==> src/rtl/simon_key_schedule.sv <==
// SIMON64/128 key expansion: accepts a 4-word master key and streams ROUNDS round keys,
// one per cycle, under a valid/ready handshake.
module simon_key_schedule #(
    parameter int unsigned WIDTH  = 32,
    parameter int unsigned ROUNDS = 44,
    parameter logic [63:0] Z      = 64'h3C2CE51207A635DB
) (
    input  logic                 clk,
    input  logic                 rst,
    input  logic                 key_valid,
    input  logic [4*WIDTH-1:0]   key_in,
    output logic                 key_ready,
    output logic                 rk_valid,
    input  logic                 rk_ready,
    output logic [WIDTH-1:0]     rk,
    output logic [5:0]           rk_idx,
    output logic                 rk_last
);

    localparam int unsigned      IDX_W    = 6;
    localparam logic [0:0]       S_IDLE   = 1'b0;
    localparam logic [0:0]       S_RUN    = 1'b1;
    localparam logic [IDX_W-1:0] LAST_IDX = IDX_W'(ROUNDS - 1);

    logic [0:0]       r_state;
    logic [WIDTH-1:0] r_w0;
    logic [WIDTH-1:0] r_w1;
    logic [WIDTH-1:0] r_w2;
    logic [WIDTH-1:0] r_w3;
    logic [IDX_W-1:0] r_i;
    logic             r_key_ready;
    logic             r_rk_valid;
    logic [WIDTH-1:0] r_rk;
    logic [IDX_W-1:0] r_rk_idx;
    logic             r_rk_last;

    logic [0:0]       w_state_nxt;
    logic [WIDTH-1:0] w_w0_nxt;
    logic [WIDTH-1:0] w_w1_nxt;
    logic [WIDTH-1:0] w_w2_nxt;
    logic [WIDTH-1:0] w_w3_nxt;
    logic [IDX_W-1:0] w_i_nxt;
    logic             w_key_ready_nxt;
    logic             w_rk_valid_nxt;
    logic [WIDTH-1:0] w_rk_nxt;
    logic [IDX_W-1:0] w_rk_idx_nxt;
    logic             w_rk_last_nxt;

    logic [WIDTH-1:0] w_t;
    logic [WIDTH-1:0] w_new;
    logic             w_key_hs;
    logic             w_rk_hs;

    // Next schedule word: ~k[i] ^ t ^ ror1(t) ^ z[i] ^ 3, with t = ror3(k[i+3]) ^ k[i+1]
    assign w_t      = {r_w3[2:0], r_w3[WIDTH-1:3]} ^ r_w1;
    assign w_new    = ~r_w0 ^ w_t ^ {w_t[0], w_t[WIDTH-1:1]}
                      ^ {{(WIDTH-1){1'b0}}, Z[r_i]} ^ WIDTH'(3);
    assign w_key_hs = key_valid & r_key_ready;
    assign w_rk_hs  = r_rk_valid & rk_ready;

    always_ff @(posedge clk or posedge rst) begin
        if (rst) begin
            r_state <= S_IDLE;
            r_w0    <= '0;
            r_w1    <= '0;
            r_w2    <= '0;
            r_w3    <= '0;
            r_i     <= '0;
        end else begin
            r_state <= w_state_nxt;
            r_w0    <= w_w0_nxt;
            r_w1    <= w_w1_nxt;
            r_w2    <= w_w2_nxt;
            r_w3    <= w_w3_nxt;
            r_i     <= w_i_nxt;
        end
    end

    always_comb begin
        w_state_nxt = r_state;
        w_w0_nxt    = r_w0;
        w_w1_nxt    = r_w1;
        w_w2_nxt    = r_w2;
        w_w3_nxt    = r_w3;
        w_i_nxt     = r_i;

        case (r_state)
            S_IDLE: begin
                if (w_key_hs) begin
                    w_w0_nxt    = key_in[WIDTH-1:0];
                    w_w1_nxt    = key_in[2*WIDTH-1:WIDTH];
                    w_w2_nxt    = key_in[3*WIDTH-1:2*WIDTH];
                    w_w3_nxt    = key_in[4*WIDTH-1:3*WIDTH];
                    w_i_nxt     = '0;
                    w_state_nxt = S_RUN;
                end
            end
            S_RUN: begin
                if (w_rk_hs) begin
                    w_w0_nxt = r_w1;
                    w_w1_nxt = r_w2;
                    w_w2_nxt = r_w3;
                    w_w3_nxt = w_new;
                    // Counter parks at 0 after the last key so it never passes ROUNDS-1
                    if (r_i == LAST_IDX) begin
                        w_i_nxt     = '0;
                        w_state_nxt = S_IDLE;
                    end else begin
                        w_i_nxt = r_i + IDX_W'(1);
                    end
                end
            end
            default: begin
                w_state_nxt = S_IDLE;
            end
        endcase
    end

    // Outputs are registered copies of the next-state view, so rk tracks W0 with no extra latency
    always_comb begin
        w_key_ready_nxt = 1'b1;
        w_rk_valid_nxt  = 1'b0;
        w_rk_nxt        = '0;
        w_rk_idx_nxt    = '0;
        w_rk_last_nxt   = 1'b0;
        if (w_state_nxt == S_RUN) begin
            w_key_ready_nxt = 1'b0;
            w_rk_valid_nxt  = 1'b1;
            w_rk_nxt        = w_w0_nxt;
            w_rk_idx_nxt    = w_i_nxt;
            w_rk_last_nxt   = (w_i_nxt == LAST_IDX);
        end
    end

    always_ff @(posedge clk or posedge rst) begin
        if (rst) begin
            r_key_ready <= 1'b1;
            r_rk_valid  <= 1'b0;
            r_rk        <= '0;
            r_rk_idx    <= '0;
            r_rk_last   <= 1'b0;
        end else begin
            r_key_ready <= w_key_ready_nxt;
            r_rk_valid  <= w_rk_valid_nxt;
            r_rk        <= w_rk_nxt;
            r_rk_idx    <= w_rk_idx_nxt;
            r_rk_last   <= w_rk_last_nxt;
        end
    end

    assign key_ready = r_key_ready;
    assign rk_valid  = r_rk_valid;
    assign rk        = r_rk;
    assign rk_idx    = r_rk_idx;
    assign rk_last   = r_rk_last;

endmodule

==> config.mk <==
export PLATFORM = asap7
export DESIGN_NAME = simon_key_schedule
export DESIGN_NICKNAME = d
export VERILOG_FILES = /design/src/rtl/simon_key_schedule.sv
export SDC_FILE = /design/constraint.sdc
export NUM_CORES = 1
export LEC_CHECK = 0
export ABC_AREA = 1
export BUFFER_PORTS_ARGS = -buffer_cell BUFx4_ASAP7_75t_R
export CAP_MARGIN = 10
export CORE_ASPECT_RATIO = 0.6
export CORE_MARGIN = 2
export CORE_UTILIZATION = 50
export CORNER = TC
export CTS_BUF_LIST = BUFx4_ASAP7_75t_R BUFx8_ASAP7_75t_R
export DETAILED_ROUTE_END_ITERATION = 7
export HOLD_SLACK_MARGIN = 12.0
export PLACE_DENSITY = 0.76
export SYNTH_ARGS = -nofsm -noshare
export SYNTH_HDL_FRONTEND = slang
export SYNTH_SLANG_ARGS = --single-unit
==> constraint.sdc <==
# times in ps, capacitances in fF
create_clock -name clk -period 700 [get_ports clk]
set_input_delay 35 -clock clk [delete_from_list [all_inputs] [get_ports clk]]
set_output_delay 35 -clock clk [all_outputs]
set_load 2 [all_outputs]
==> impl_metrics.ini <==
[routing]
dr.pass1.iters = 4
via_count = 10892
drtAntennaViolNets = 0
first_iter_violations = 261
wl_m4_um = 475
drc = 0
vias_per_cell = 7.128
drt-total-wl_mm = 3.592
route.layer.m2.wl_mm = 1.297
dr_wl_m3_mm = 1.641
routedWlPerCell_um = 2.351

[sta]
maxSlewHeadroom_pct = 8.020
hold_violations = 0
fin_crit_sh_pct = 64.23
clock.fmax_mhz = 2224
rsz0062_at_grt = false
slew_violations = 0
worst-slew-pin-transition_ps = 294.3
setup_slack_ps = 250.4
fin_crit_ps = 449.6
holdWs_ps = 5.034
finClkSkew_ps = 5.819
setup_violations = 0
fin_tns_setup_ps = 0

[power]
ir_drop_v = 0.003068
powerDensity_mw_per_mm2 = 8970
power.static_leakage_nw = 119.4
power_mw = 1.615

[clock_network]
cts_inserted_buffers = 17
clock_path_buffers = 2
h-tree-depth = 4
clock-sinks = 175
cts-root-buf = BUFx8
clock_latency_ps = 67
cts_tree = done
cts_resized = 0
clk_pin_slew_ps = 18

[setup_path]
r2r_slack_ps = 274
crit_family = buffers and inverters
crit_path_end_kind = primary output
startpoint_type = flip-flop
cp_data_required_time_ps = 665
crit_chain = BUFx6f -> INVx5 -> BUFx6f -> BUFx4
slowest_delay_ps = 71
path_max_fanout = 73
r2r_cells = 7
crit_path_frequent_cell = BUFx6f
r2r_start = rk_valid
cp.arrival_ps = 415
slowest_stage = DFFASRHQNx1
critPathBufInv = 4
critPathKind = flip-flop to primary output
r2r_end = rk[10]

[finish]
drive_gt1_share_pct = 36.17
fin_nets = 1551
multi_input_area_um2 = 67.48
fin_cells = 1528
num-fill-cells = 1532
seqCellArea_um2 = 66.34
post-route-util_pct = 62.76
design_area_um2 = 180.1
antennaDiodeCount = 0
area_growth_pct = 21.77

[floorplanning]
dieArea_um2 = 453.9
rows = 48
dieWidth_um = 26.20
initial_utilization_pct = 51.54
io-pin-count = 173
die_h_um = 17.32
coreArea_um2 = 286.9

[run_status]
status = completed

[placed_design]
portBuffers = 172
pre_cts_slack_ps = 235.4
dp_hpwl_mm = 2.501
dpl_cell_area_um2 = 169.9
dp.cells = 1418
gp_congestion = 0.5490

[logic_synthesis]
ys_ff_latch = 175
synth.yosys.seq_area_share_pct = 44.85
synth_top_area_share_pct = 44.85
synth.area.top_cells = DFFASRHQNx1 45%, AO21x1 11%, XOR2x2 7.3%, NOR2x1 4.7%, INVx1 4.5%
synthesis.area_um2 = 147.9
synth_area_leader_cell = DFFASRHQNx1
yosys.cell_types.count = 32
netlist_instances = 1054
syn_avg_cell_area_um2 = 0.1403
yosysWarnings = 1

[grt]
first_global_vias = 9785
grt_max_degree = 90
track_usage_pct = 9.517
grt_pass1_wl_mm = 5.444
grt-ovfl-total = 0

[run]
maxCapViolCount = 0

[min_path]
holdCritPathClass = primary input to async pin
## flip-flops by register name, indices dropped and copies added, names as in the netlist
register	flops
key_ready	1
r_i	6
r_w0	32
r_w1	32
r_w2	32
r_w3	32
rk	32
rk_idx	6
rk_last	1
rk_valid	1
## cell usage after synthesis
cell type / number
TIEHIx1: 1
OR3x1: 1
AND2x2: 42
NAND2x1: 48
AND4x1: 1
XNOR2x2: 1
OR2x2: 1
BUFx2: 58
DFFASRHQNx1: 175
BUFx6f: 4
NAND2x2: 4
NOR2x2: 6
INVx2: 3
BUFx3: 21
AND2x4: 1
OA21x2: 65
NOR2x1: 79
AO221x1: 20
AO22x1: 27
AO21x1: 180
OAI21x1: 36
INVx5: 1
BUFx4f: 4
AOI21x1: 14
NAND3x2: 1
AND3x1: 1
INVx1: 152
XOR2x2: 67
OA211x2: 34
OAI22x1: 4
NAND3x1: 1
AOI22x1: 1
## power by group
group / internal [mW] / switching (mW) / leakage (nW)
Clock: 0.0954 / 0.114 / 5.51
Sequential: 0.440 / 0.0993 / 29.9
Combinational: 0.484 / 0.383 / 84.0
## worst max path at each step
stage,cells past startpoint,startpoint,to,slack [ps]
after CTS,4,rk_valid,rk_valid,264
final,4,rk_valid,rk_valid,250
after detailed placement,8,rk_ready,rk[19],235
after global routing,4,rk_valid,rk_valid,250
after global placement,8,rk_ready,rk[20],244
after floorplan,1,rst,key_ready,331
## cell families (layout without fill, tap and decap cells)
logic type             after synthesis  after routing  synth area share, %
other                                1            175              0.02957
AND/OR/NAND/NOR                    186            186                11.63
flip-flops                         175            175                44.85
XOR/XNOR                            68             68                7.374
AO/OA/AOI/OAI                      381            381                26.62
buffers and inverters              243            447                9.493
## worst register-to-register path, delay by kind of cell (launching register included)
family | cells | stage delay (ps)
buffers and inverters | 3 | 185
AOI/OAI and AO/OA | 3 | 125
DFF | 1 | 73
and+or+nand+nor | 1 | 24
## area by class of cell
cell class	instances	share of cell area, %
multi-input cells	635	37.47
clock inverters	14	0.7286
flip-flops and latches	175	36.84
inverters	156	3.910
well taps	96	1.554
tie cells	175	4.250
repair buffers	259	13.50
clock buffers	18	1.749
## layer usage
metal  up-vias  track usage (%)  share of wire [%]
M1        3976                -                  -
M2        5970            22.52                 36
M3         799            17.73                 46
M4         145            3.529                 13
M5           2            3.077                4.9
M6           0                0                  0
M7           -                0                  0
## timing repair
| action | in CTS | in global routing |
|---|---|---|
| hold buffers | 70 | 8 |
| endpoints found under the hold margin | 102 | 8 |
| setup buffers | 0 | 0 |
## layout by cell type, fill, tap and decap left out, drive strengths merged, types with 2 or more instances in the layout
cell       Yosys  routed
AND2          43      43
AO21         180     180
AO22          27      27
AO221         20      20
AOI21         14      14
BUF           87     277
DFFASRHQN    175     175
INV          156     169
NAND2         52      52
NAND3          2       2
NOR2          85      85
OA21          65      65
OA211         34      34
OAI21         36      36
OAI22          4       4
TIEHI          1     175
XOR2          67      67
(Power assumes the default switching activity.)
